--- src/rtl/breath_led_multi_if.sv ---
// Signal bundle between the key conditioning logic and the breathing-LED controller.
// master drives keys/hold and observes the LED side; slave is the controller.
interface breath_led_multi_if #(
    parameter int CHANNELS = 4,
    parameter int PWM_BITS = 4,
    parameter int LW       = 4
);
    logic                key_up;
    logic                key_down;
    logic                hold;
    logic [CHANNELS-1:0] led;
    logic [LW-1:0]       level;
    logic [PWM_BITS-1:0] duty_mon;

    modport master (
        output key_up, key_down, hold,
        input  led, level, duty_mon
    );

    modport slave (
        input  key_up, key_down, hold,
        output led, level, duty_mon
    );
endinterface

--- src/rtl/breath_led_multi.sv ---
// Multi-channel breathing LED: per-channel triangle duty ramp driving PWM, shared key-adjusted speed.
// Latency: led one clock after pwm_cnt/duty; level one clock after the key edge cycle.
// Backpressure: none; hold freezes the duty ramps while PWM and key handling keep running.
module breath_led_multi #(
    parameter int CHANNELS = 4,
    parameter int PWM_BITS = 4,
    parameter int SPD_MAX  = 15,
    parameter int SPD_INIT = 8,
    parameter int LW       = $clog2(SPD_MAX + 1)
) (
    input  logic               clk,
    input  logic               rst,
    breath_led_multi_if.slave  bus
);
    localparam logic [PWM_BITS-1:0] PMAX     = '1;
    localparam logic [LW-1:0]       LVL_MAX  = LW'(SPD_MAX);
    localparam logic [LW-1:0]       LVL_INIT = LW'(SPD_INIT);

    logic [PWM_BITS-1:0] pwm_cnt;
    logic [LW-1:0]       pre_cnt;
    logic [LW-1:0]       level_q;
    logic                key_up_q;
    logic                key_down_q;
    logic                pe;
    logic                up_edge;
    logic                dn_edge;
    logic                step;
    logic [LW-1:0]       thr;
    logic [PWM_BITS-1:0] duty_w [CHANNELS];

    assign pe      = (pwm_cnt == PMAX);
    assign up_edge = bus.key_up & ~key_up_q;
    assign dn_edge = bus.key_down & ~key_down_q;
    assign thr     = LVL_MAX - level_q;
    // >= rather than == so a speed-up that lowers thr below pre_cnt steps at the next period end
    assign step    = pe & ~bus.hold & (pre_cnt >= thr);

    always_ff @(posedge clk) begin
        if (rst) begin
            pwm_cnt    <= '0;
            pre_cnt    <= '0;
            level_q    <= LVL_INIT;
            key_up_q   <= 1'b0;
            key_down_q <= 1'b0;
        end else begin
            pwm_cnt    <= pwm_cnt + 1'b1;
            key_up_q   <= bus.key_up;
            key_down_q <= bus.key_down;
            if (up_edge && !dn_edge && level_q != LVL_MAX) begin
                level_q <= level_q + 1'b1;
            end else if (dn_edge && !up_edge && level_q != '0) begin
                level_q <= level_q - 1'b1;
            end
            if (pe && !bus.hold) begin
                pre_cnt <= step ? '0 : pre_cnt + 1'b1;
            end
        end
    end

    for (genvar i = 0; i < CHANNELS; i++) begin : g_ch
        localparam logic [PWM_BITS-1:0] DUTY_INIT = PWM_BITS'((i * (2 ** PWM_BITS)) / CHANNELS);

        logic [PWM_BITS-1:0] duty_r;
        logic                dir_dn_r;
        logic                led_r;

        always_ff @(posedge clk) begin
            if (rst) begin
                duty_r   <= DUTY_INIT;
                dir_dn_r <= 1'b0;
                led_r    <= 1'b0;
            end else begin
                led_r <= (pwm_cnt < duty_r);
                if (step) begin
                    // turn-around skips the endpoint so no duty value is shown twice in a row
                    if (!dir_dn_r) begin
                        if (duty_r == PMAX) begin
                            dir_dn_r <= 1'b1;
                            duty_r   <= PMAX - 1'b1;
                        end else begin
                            duty_r <= duty_r + 1'b1;
                        end
                    end else begin
                        if (duty_r == '0) begin
                            dir_dn_r <= 1'b0;
                            duty_r   <= {{(PWM_BITS-1){1'b0}}, 1'b1};
                        end else begin
                            duty_r <= duty_r - 1'b1;
                        end
                    end
                end
            end
        end

        assign bus.led[i] = led_r;
        assign duty_w[i]  = duty_r;
    end

    assign bus.level    = level_q;
    assign bus.duty_mon = duty_w[0];
endmodule

--- src/flat_wrapper.sv ---
// flat-port wrapper written by rule: the top's interface ports become plain ports
module breath_led_multi_flat 
#(
    parameter int CHANNELS = 4,
    parameter int PWM_BITS = 4,
    parameter int SPD_MAX  = 15,
    parameter int SPD_INIT = 8,
    parameter int LW       = $clog2(SPD_MAX + 1)
)
  (clk, rst, bus_key_up, bus_key_down, bus_hold, bus_led, bus_level, bus_duty_mon);
  breath_led_multi_if #(.CHANNELS(CHANNELS), .PWM_BITS(PWM_BITS), .LW(LW)) bus_i ();
  input  logic clk;
  input  logic rst;
  input wire logic [$bits(bus_i.key_up)-1:0] bus_key_up;
  input wire logic [$bits(bus_i.key_down)-1:0] bus_key_down;
  input wire logic [$bits(bus_i.hold)-1:0] bus_hold;
  output wire logic [$bits(bus_i.led)-1:0] bus_led;
  output wire logic [$bits(bus_i.level)-1:0] bus_level;
  output wire logic [$bits(bus_i.duty_mon)-1:0] bus_duty_mon;
  assign bus_i.key_up = bus_key_up;
  assign bus_i.key_down = bus_key_down;
  assign bus_i.hold = bus_hold;
  assign bus_led = bus_i.led;
  assign bus_level = bus_i.level;
  assign bus_duty_mon = bus_i.duty_mon;
  breath_led_multi #(.CHANNELS(CHANNELS), .PWM_BITS(PWM_BITS), .SPD_MAX(SPD_MAX), .SPD_INIT(SPD_INIT), .LW(LW)) u_core (.clk(clk), .rst(rst), .bus(bus_i));
endmodule
--- config.mk ---
export PLATFORM = ihp-sg13g2
export DESIGN_NAME = breath_led_multi_flat
export DESIGN_NICKNAME = d
export VERILOG_FILES = /design/src/rtl/breath_led_multi_if.sv /design/src/rtl/breath_led_multi.sv /design/src/flat_wrapper.sv
export SDC_FILE = /design/constraint.sdc
export NUM_CORES = 1
export LEC_CHECK = 0
export BUFFER_PORTS_ARGS = -buffer_cell sg13g2_buf_2
export CAP_MARGIN = 15
export CORE_MARGIN = 25
export CORE_UTILIZATION = 40
export CTS_CLUSTER_DIAMETER = 40
export CTS_CLUSTER_SIZE = 7
export DETAILED_ROUTE_END_ITERATION = 16
export HOLD_SLACK_MARGIN = 0.03
export PLACE_DENSITY_LB_ADDON = 0.12
export SLEW_MARGIN = 10
export SYNTH_ARGS = -nofsm -noshare
export SYNTH_HDL_FRONTEND = slang
export SYNTH_SLANG_ARGS = --single-unit
--- constraint.sdc ---
create_clock -name clk -period 2.8 [get_ports clk]
set_clock_uncertainty 0.15 [all_clocks]
set_input_delay 0 -clock clk [delete_from_list [all_inputs] [get_ports clk]]
set_output_delay 0 -clock clk [all_outputs]
set_load 0.03 [all_outputs]
Yosys cells after proc, flatten, opt, wreduce, memory -nomap -nowiden
Cells that the tools add are included.
{"block": "totals", "register_bits": 38, "elab_cells": 89, "inputBits": 5, "output_inout_bits": 12}
{"block": "classes", "reduce_logical": 14, "n_mux": 27, "add_sub_neg": 13, "eq_ne": 6, "order_cmp": 5, "bitwise_logic": 7}
{"operator": "$mux W4", "n": 15}
{"operator": "$add A4 B1 Y4 const B", "n": 7}
{"operator": "$eq A4 B4 Y1 const B", "n": 5}
{"operator": "$sub A4 B1 Y4 const B", "n": 5}
{"operator": "$logic_not A4 Y1", "n": 4}
{"operator": "$lt A4 B4 Y1", "n": 4}
{"operator": "$mux W1", "n": 12}
{"operator": "$logic_and A1 B1 Y1", "n": 5}
{"operator": "$and A1 B1 Y1", "n": 4}
{"operator": "$ge A4 B4 Y1", "n": 1}
{"operator": "$ne A4 B4 Y1 const B", "n": 1}
{"operator": "$reduce_bool A4 Y1", "n": 1}
{"operator": "$sub A4 B4 Y4 const A", "n": 1}
{"operator": "$logic_not A1 Y1", "n": 3}
{"operator": "$not A1 Y1", "n": 3}
{"operator": "$reduce_bool A2 Y1", "n": 1}

Logic depth before layout (Yosys ltp)
Gate-level depths: netlist of the first run.
{"block": "logic_depth", "ltp_word": 7, "ltp_mapped": 8, "depth_no_buf": 6}

Worst setup path before layout of the first run
Ideal clock, no wire load.
{"block": "synth_path", "path_type": "register -> register", "from": "reg u_core.level_q[0], in the netlist u_core.bus.level[0]", "to": "reg u_core.g_ch[0].duty_r[3], in the netlist u_core.bus.duty_mon[3]", "setup_ns": 0.139, "stages_incl_launch_ff": 8, "arrival_ns": 1.245, "synth_period_minus_slack_ns": 1.533, "path_buffers": 1, "path_slack_ns": 1.267, "required_ns": 2.511, "cell_sequence": "dfrbpq_1 > buf_16 > nor2_2 > a221oi_1 > o21ai_1 > a21oi_2 > nand4_1 > a221oi_1"}
{"block": "synth_between", "elab_chain_cells": 3}
{"element": "from (decl)", "line": "breath_led_multi.sv:21", "text": "logic [LW-1:0] level_q;"}
{"element": "from (signal assigned)", "line": "breath_led_multi.sv:50", "text": "level_q <= level_q + 1'b1;"}
{"element": "from (signal assigned)", "line": "breath_led_multi.sv:52", "text": "level_q <= level_q - 1'b1;"}
{"element": "$sub A4 B4 Y4", "line": "breath_led_multi.sv:34", "text": "assign thr = LVL_MAX - level_q;"}
{"element": "$ge A4 B4 Y1", "line": "breath_led_multi.sv:36", "text": "assign step = pe & ~bus.hold & (pre_cnt >= thr);"}
{"element": "$and A1 B1 Y1", "line": "breath_led_multi.sv:36"}
{"element": "to (signal assigned)", "line": "breath_led_multi.sv:79", "text": "duty_r <= PMAX - 1'b1;"}
{"element": "to (signal assigned)", "line": "breath_led_multi.sv:81", "text": "duty_r <= duty_r + 1'b1;"}
{"element": "to (signal assigned)", "line": "breath_led_multi.sv:86", "text": "duty_r <= {{(PWM_BITS-1){1'b0}}, 1'b1};"}
{"element": "to (decl)", "line": "breath_led_multi.sv:63", "text": "logic [PWM_BITS-1:0] duty_r;"}
No other way between the ends.
A chain may end at the register's enable or synchronous reset.

Worst setup path in the final report of the first run
{"block": "layout_path", "from": "reg u_core.level_q[2], in the netlist u_core.bus.level[2]", "to": "reg u_core.g_ch[1].dir_dn_r"}
{"block": "layout_between", "elab_chain_cells": 3}
{"element": "$sub A4 B4 Y4", "line": "breath_led_multi.sv:34"}
{"element": "$ge A4 B4 Y1", "line": "breath_led_multi.sv:36"}
{"element": "$and A1 B1 Y1", "line": "breath_led_multi.sv:36"}
{"element": "to (signal assigned)", "line": "breath_led_multi.sv:70", "text": "dir_dn_r <= 1'b0;"}
{"element": "to (signal assigned)", "line": "breath_led_multi.sv:78", "text": "dir_dn_r <= 1'b1;"}
{"element": "to (signal assigned)", "line": "breath_led_multi.sv:85", "text": "dir_dn_r <= 1'b0;"}
{"element": "to (decl)", "line": "breath_led_multi.sv:64", "text": "logic dir_dn_r;"}
No other way between the ends.

==> results of run 1 <==
[power breakdown]
group,switching [µW],internal [µW]
Clock,132,120
Sequential,9.39,738
Combinational,47.2,32.7
[sequential cells by signal, summed over array words and instances, names as in the netlist]
register / flops
u_core.bus.duty_mon: 4
u_core.bus.level: 4
u_core.g_ch.dir_dn_r: 4
u_core.g_ch.duty_r: 12
u_core.g_ch.led_r: 4
u_core.key_down_q: 1
u_core.key_up_q: 1
u_core.pre_cnt: 4
u_core.pwm_cnt: 4
[layer usage]
metal	part of all wire (%)	wire length (µm)	GRT usage (%)	vias to the layer above
Metal1	-	-	-	1230
Metal5	0	0	0	-
Metal3	45	3500	7.44	18
Metal2	54	4130	11.5	964
Metal4	1.2	89	0	0
[how the worst min path moves through the flow]
stage               depth (start not counted)    startpoint                        to  slack, ns
floorplan                                   1  bus_key_down         u_core.key_down_q      -0.06
global placement                            2           rst   u_core.g_ch[2].dir_dn_r      0.006
detailed placement                          2           rst  u_core.g_ch[2].duty_r[1]      0.007
CTS                                         3           rst   u_core.g_ch[2].dir_dn_r       0.12
global route                                3           rst  u_core.g_ch[2].duty_r[1]       0.12
finish                                      3           rst  u_core.g_ch[2].duty_r[1]       0.13
[kinds of logic after synthesis]
group                  count (synthesis)  synth area share (%)
AO/OA/AOI/OAI                         86                  18.4
XOR/XNOR                               9                  2.86
buffers and inverters                 38                  7.63
flip-flops                            38                  40.8
multiplexers                           2                 0.835
other                                  1                 0.159
AND/OR/NAND/NOR                      148                  29.3
[cell type report]
cell class | count | area, µm² | area share, %
repair buffers | 45 | 392 | 7.70
clock inverters | 2 | 10.9 | 0.214
multi-input cells | 245 | 2350 | 46.1
tie cells | 38 | 276 | 5.42
clock buffers | 9 | 131 | 2.57
flip-flops and latches | 38 | 1860 | 36.6
inverters | 13 | 74.4 | 1.46
[what timing repair did]
action / in CTS / in global routing
gates resized for setup: 0 / 0
hold buffers: 4 / 0
endpoints found under the hold margin: 24 / 0
[per-stage QoR]
stage / instances / power, µW / area, µm²
detailed placement: 375 / 833 / 4880
CTS: 390 / 1090 / 5090
global route: 390 / 1120 / 5090
floorplan: 359 / 819 / 4830
finish: 390 / 1080 / 5090
global placement: 375 / 832 / 4880
[worst max-delay path, cell delays in order (launching register included)]
cell      delay (ns)
dfrbpq_1        0.27
inv_1           0.11
a221oi_1        0.20
o21ai_1         0.15
a21oi_2         0.18
buf_1           0.20
buf_1           0.19
nand4_1         0.14
o21ai_1         0.09
[layout by cell type, fill, tap and decap left out, types with 4 or more instances in the layout]
| master | instances |
|---|---|
| a221oi_1 | 7 |
| dlygate4sd3_1 | 4 |
| and2_1 | 15 |
| nor3_1 | 11 |
| nand2_1 | 21 |
| dfrbpq_1 | 38 |
| buf_1 | 25 |
| nand2b_1 | 19 |
| nor2_1 | 25 |
| inv_1 | 13 |
| nor2b_1 | 16 |
| buf_2 | 16 |
| a21oi_1 | 39 |
| or2_1 | 5 |
| o21ai_1 | 34 |
| nand3b_1 | 8 |
| nand3_1 | 12 |
| buf_4 | 9 |
| nand4_1 | 6 |
| xnor2_1 | 6 |
| tiehi | 38 |
==> flow_summary.yaml, run 1 <==
worst_setup_path:
  r2r-start: "u_core.bus.level[2]"
  cp-endpoint: "u_core.g_ch[1].dir_dn_r"
  r2r_setup_slack_ns: 0.99
  reg2reg_to: "u_core.g_ch[1].dir_dn_r"
  crit_path_start: "u_core.bus.level[2]"
  path_max_fanout: 8
  crit_type: "reg -> reg"
  required_ns: 2.75
  start_kind: "flip-flop"
  r2r.worst_path.cells: 8
  cp.arrival_ns: 1.76
  endpoint_kind: "flip-flop"
placement:
  dp_hpwl_um: 5830
  portBuffers: 16
  gp_congestion: 0.473
  place_ws_ns: 1.02
logic_synthesis:
  synth_common_cells: "a21oi_1, dfrbpq_1, o21ai_1, nor2_1, nand2_1"
  synth-main-ff-cell: "dfrbpq_1"
  synth.most_common_cell: "a21oi_1"
  synth_seq_area_share_pct: 40.8
  syn_area_um2: 4560
  netlist_top_cells_area: "dfrbpq_1, a21oi_1, o21ai_1"
  synth.top_cell.area_share_pct: 40.8
  yosys.area.top_type: "dfrbpq_1"
  syn_avg_cell_area_um2: 14.2
  syn_inst: 322
  yosysUniqueCellTypes: 36
  yosys_warnings: 1
  synth-seq-cells: 38
timing:
  drv_fanout: 0
  fin_crit_sh_pct: 64.5
  hold_ws_ns: 0.132
  rsz0062_at_grt: "no"
  fin_tns_setup_ns: 0
  worstMarginPinSlew_ns: 0.177
  hold_viol: 0
  fmax_mhz: 553
  setup_viol_count_final: 0
  final.setup.worst_slack_ns: 0.993
  maxSlewViolCount: 0
  maxSlewHeadroom_pct: 92.9
  min_period_ns: 1.81
clocking:
  clkLatencyLatePin_ns: 0.23
  cts_buffers: 9
  ctsRootBufferMaster: "buf_4"
  post_cts.repair.setup_buffers: 0
  clk_pin_slew_ns: 0.04
  clock_sinks: 38
  cts_tree: "built"
  cts-htree-levels: 3
  clockBufferDepth: 2
power:
  power_density_nw_per_um2: 212
  ir_worst_vdd_v: 0.00216
  p_leak_uw: 0.371
drt:
  wl_per_cell_um: 19.8
  ant_nets: 0
  viasPerCell: 5.67
  routed_wirelength_um: 7720
  route.vias.total: 2212
  dr.pass1.iters: 4
  drc: 0
  drtIter0Drc: 96
global_routing:
  grt_first_pass_wirelength_um: 13100
  gr-usage-all-layers_pct: 4.63
  grt_max_degree: 9
  grt_pass1_vias: 2266
  antenna_found_initial: 0
  grt_overflow: 0
final_layout:
  fin_util_pct: 47.0
  syn2layout_area_growth_pct: 11.6
  fin_nets: 395
  antenna_cells: 0
  fillers: 680
  layout-drive-gt1-share_pct: 8.72
floorplanning:
  die_y_um: 157
  rows: 27
  die_x_um: 157
  tap_cells: 0
  io_pins: 17
  start_util_pct: 42.1
  core_um2: 10800
  die_area_um2: 24600
outcome:
  status: "finished, final reports clean"
worst_hold_path:
  hold_path_class: "in -> reg"
flow_run:
  maxCapViolations: 0
Power figures use the tool's default switching activity.
==> run 2, diff against run 1 <==
clock period = 1.8 ns   (was 2.8 ns; I/O delays follow)
==> run 2 against run 1 <==
Sequential cell count unchanged; sequential power increased by 55%; via count increased by 2.7%; sequential share of layout area decreased by 0.27 points; largest power group unchanged; highest routed layer is now Metal5.
==> flow_summary.yaml, run 2 (synthesis gave the netlist of run 1 again) <==
final_layout:
  final_common_cell: "a21oi_1"
  layout_common_cells: "a21oi_1, dfrbpq_1, tiehi"
  fin_nets: 400
  antenna_cells: 0
  largest_reg_flops: 12
  layout-drive-gt1-share_pct: 8.86
  syn2layout_area_growth_pct: 12.4
  fillers: 680
  multiInputGateArea_um2: 2350
  regMostFlops: "u_core.g_ch.duty_r"
  seqCellArea_um2: 1860
clocking:
  clockBufferDepth: 2
  clock_sinks: 38
  post_cts.repair.setup_buffers: 0
  cts_buffers: 9
  ctsRootBufferMaster: "buf_4"
  cts-htree-levels: 3
  cts_tree: "built"
  clk_pin_slew_ns: 0.05
  clkLatencyLatePin_ns: 0.22
placement:
  dp_hpwl_um: 5700
  place_ws_ns: 0.182
  gp_congestion: 0.474
  portBuffers: 16
timing:
  fin_crit_sh_pct: 90.2
  fmax_mhz: 616
  maxSlewHeadroom_pct: 92.6
  min_period_ns: 1.62
  rsz0062_at_grt: "no"
  fin_tns_setup_ns: 0
  setup_viol_count_final: 0
  final.setup.worst_slack_ns: 0.176
  worstMarginPinSlew_ns: 0.185
  maxSlewViolCount: 0
  drv_fanout: 0
  hold_viol: 0
drt:
  route.vias.total: 2271
  wl_per_cell_um: 19.4
  metal4WireLength_um: 119
  routed_wirelength_um: 7660
  drtIter0Drc: 97
  metal3_wirelength_um: 3570
  viasPerCell: 5.75
  wl_metal2_um: 3960
  ant_nets: 0
  drc: 0
  dr.pass1.iters: 4
flow_run:
  maxCapViolations: 0
outcome:
  status: "finished, final reports clean"
floorplanning:
  rows: 27
  start_util_pct: 42.1
  die_y_um: 157
  die_area_um2: 24600
  core_um2: 10800
  die_x_um: 157
  io_pins: 17
  tap_cells: 0
worst_setup_path:
  path_delay_family: "compound AO/OA/AOI/OAI gates"
  path_max_fanout: 8
  crit_path_top_delay_cell: "dfrbpq_1"
  critPathBufInv: 3
  endpoint_kind: "flip-flop"
  start_kind: "flip-flop"
  crit_type: "reg -> reg"
  slowest_delay_ns: 0.26
  cp.arrival_ns: 1.57
  critical_path.cell_chain: "inv_1, a221oi_1, o21ai_1, a21oi_2, buf_2, buf_1, nand4_1, a21oi_1"
  required_ns: 1.74
power:
  ir_worst_vdd_v: 0.00269
  p_leak_uw: 0.369
  power_density_nw_per_um2: 327
global_routing:
  grt_max_degree: 9
  grt_first_pass_wirelength_um: 13200
  antenna_found_initial: 0
  grt_overflow: 0
  gr-usage-all-layers_pct: 4.65
  grt_pass1_vias: 2315
worst_hold_path:
  hold_path_class: "reg -> reg"
run 2: worst register-to-register path, stage delays in order (launching register included):
cell and delay (ns):
dfrbpq_1 0.26, inv_1 0.11, a221oi_1 0.20, o21ai_1 0.16, a21oi_2 0.12, buf_2 0.15
buf_1 0.12, nand4_1 0.13, a21oi_1 0.09
run 2: layout make-up:
type | count | area share (%)
Multi-Input combinational cell | 245 | 45.7
Sequential cell | 38 | 36.3
Timing Repair Buffer | 50 | 8.38
Tie cell | 38 | 5.38
Clock buffer | 9 | 2.55
Inverter | 13 | 1.45
Clock inverter | 2 | 0.212
run 2: per-stage QoR:
stage / util (%) / total power (µW) / hold slack [ns] / instances / instance area [µm²]
after floorplan: - / 1270 / -0.0599 / 359 / 4830
after global placement: 45.5 / 1300 / 0.0109 / 380 / 4920
after detailed placement: 45.5 / 1300 / 0.0133 / 380 / 4920
after CTS: 47.4 / 1690 / 0.142 / 395 / 5130
after global routing: 47.4 / 1750 / 0.144 / 395 / 5130
final: 47.4 / 1680 / 0.151 / 395 / 5130
run 2: final timing paths:
check / from / to / slack (ns) / cells past startpoint
min reg2reg: u_core.pre_cnt[3] / u_core.pre_cnt[3] / 0.15 / 2
min: u_core.pre_cnt[3] / u_core.pre_cnt[3] / 0.15 / 2
max: u_core.bus.level[2] / u_core.g_ch[2].dir_dn_r / 0.18 / 8
max reg2reg: u_core.bus.level[2] / u_core.g_ch[2].dir_dn_r / 0.18 / 8
run 2: layer usage:
| layer | part of all wire, % | vias to the layer above | GRT usage, % |
|---|---|---|---|
| Metal3 | 47 | 27 | 7.71 |
| Metal1 | - | 1237 | - |
| Metal2 | 52 | 1005 | 11.3 |
| Metal4 | 1.6 | 2 | 0 |
| Metal5 | 0.026 | - | 0 |
run 2: where the power goes:
part / internal (µW) / switching, µW
clock: 187 / 200
sequential: 1150 / 11.1
combinational: 52.4 / 77.9
run 2: timing repair:
item	CTS	global route
hold buffers	4	0
gates resized for setup	0	0
endpoints found under the setup margin	0	1
hold endpoints to repair	19	0
==> run 3, diff against run 2 <==
clock period = 2.07 ns   (was 1.8 ns; I/O delays follow)
==> run 3 against run 2 <==
Utilization down 0.22 points; die area unchanged; first-iteration DRC count down 11%; final cell count down 0.76%; non-clock buffer count down 3; design area down 0.46%; sequential share of layout area up 0.17 points; global-route usage about the same; critical endpoint unchanged.
==> flow_summary.yaml, run 3 (synthesis gave the netlist of run 1 again) <==
timing:
  drv_fanout: 0
  maxSlewViolCount: 0
  fin_tns_setup_ns: 0
  fin_crit_sh_pct: 82.4
  worstMarginPinSlew_ns: 0.186
  hold_viol: 0
  maxSlewHeadroom_pct: 92.6
  min_period_ns: 1.71
  fmax_mhz: 586
  setup_viol_count_final: 0
  rsz0062_at_grt: "no"
worst_setup_path:
  r2r_setup_slack_ns: 0.36
  crit_path_start: "u_core.bus.level[2]"
  crit_type: "reg -> reg"
  cp.arrival_ns: 1.66
  path_max_fanout: 8
  r2r.worst_path.cells: 8
  start_kind: "flip-flop"
  reg2reg_to: "u_core.g_ch[2].dir_dn_r"
  required_ns: 2.03
  r2r-start: "u_core.bus.level[2]"
  cp-endpoint: "u_core.g_ch[2].dir_dn_r"
  endpoint_kind: "flip-flop"
clocking:
  clockBufferDepth: 2
  cts_buffers: 9
  cts-htree-levels: 3
  clk_pin_slew_ns: 0.04
  ctsRootBufferMaster: "buf_4"
  clock_sinks: 38
  post_cts.repair.setup_buffers: 0
  cts_tree: "built"
  clkLatencyLatePin_ns: 0.23
drt:
  metal3_wirelength_um: 3430
  ant_nets: 0
  drtIter0Drc: 86
  wl_per_cell_um: 19.7
  drc: 0
  routed_wirelength_um: 7710
  viasPerCell: 5.67
  metal4WireLength_um: 67
  dr.pass1.iters: 4
  route.vias.total: 2222
  wl_metal2_um: 4210
flow_run:
  maxCapViolations: 0
floorplanning:
  rows: 27
  die_area_um2: 24600
  core_um2: 10800
  tap_cells: 0
  start_util_pct: 42.1
  io_pins: 17
  die_x_um: 157
  die_y_um: 157
global_routing:
  grt_first_pass_wirelength_um: 13000
  gr-usage-all-layers_pct: 4.68
  antenna_found_initial: 0
  grt_overflow: 0
  grt_max_degree: 9
  grt_pass1_vias: 2265
outcome:
  status: "finished, final reports clean"
final_layout:
  antenna_cells: 0
  layout_common_cells: "a21oi_1, dfrbpq_1, tiehi"
  regMostFlops: "u_core.g_ch.duty_r"
  syn2layout_area_growth_pct: 11.9
  largest_reg_flops: 12
  final_common_cell: "a21oi_1"
  postLayoutCellArea_um2: 5110
  layout-drive-gt1-share_pct: 8.67
  fillers: 676
  stdcell_count: 392
  fin_nets: 397
power:
  ir_worst_vdd_v: 0.00236
  power_density_nw_per_um2: 285
  power.total_uw: 1460
  p_leak_uw: 0.370
worst_hold_path:
  hold_path_class: "in -> reg"
  hp-start: "bus_key_up"
placement:
  dp.cells: 377
  gp_congestion: 0.473
  dp_hpwl_um: 5810
  portBuffers: 16
  placed_area_um2: 4900
==> run 3: cell count changes in the layout (fill, tap and decap cells not counted), sizes merged <==
| cell | delta |
|---|---|
| buf | -3 |
==> run 3: power by group <==
group          internal, µW  total [µW]  switching, µW
combinational          44.2         109           64.2
clock                   162         338            175
sequential              998        1010           12.5
==> run 3: critical path, cell delays in order (launching register included) <==
cell      delay (ns)
dfrbpq_1        0.25
inv_1           0.10
a221oi_1        0.19
o21ai_1         0.15
a21oi_2         0.15
buf_1           0.19
buf_1           0.17
nand4_1         0.13
a21oi_1         0.09
==> run 3: final cells by class <==
cell class / count / area [µm²] / share of cell area (%)
multi-input combinational: 245 / 2350 / 45.9
sequential: 38 / 1860 / 36.5
timing repair buffer: 47 / 406 / 7.96
tie: 38 / 276 / 5.40
clock buffer: 9 / 131 / 2.56
inverter: 13 / 74.4 / 1.46
clock inverter: 2 / 10.9 / 0.213
==> run 3: worst min-delay path by stage <==
stage	to	cells after the start
final	u_core.key_up_q	3
after CTS	u_core.key_up_q	3
after floorplan	u_core.key_down_q	1
after global placement	u_core.key_up_q	2
after global routing	u_core.key_up_q	3
after detailed placement	u_core.key_up_q	2
==> run 3: timing repair <==
| action | CTS | global route |
|---|---|---|
| resized for setup | 0 | 0 |
| hold buffers | 4 | 0 |
| hold endpoints to repair | 23 | 0 |
==> run 3: per-stage QoR <==
| step | setup slack [ns] | hold WS (ns) | util, % |
|---|---|---|---|
| 2_1_floorplan | 0.537 | -0.0599 | - |
| 3_3_place_gp | 0.431 | 0.0105 | 45.2 |
| 3_5_place_dp | 0.378 | 0.0185 | 45.2 |
| 4_1_cts | 0.348 | 0.137 | 47.2 |
| 5_1_grt | 0.191 | 0.134 | 47.2 |
| 6_report | 0.365 | 0.151 | 47.2 |
==> run 3: layer usage <==
layer | global-route usage [%] | vias to the layer above | part of all wire, %
Metal5 | 0 | - | 0
Metal4 | 0 | 0 | 0.87
Metal3 | 7.44 | 25 | 45
Metal2 | 11.8 | 960 | 55
Metal1 | - | 1237 | -
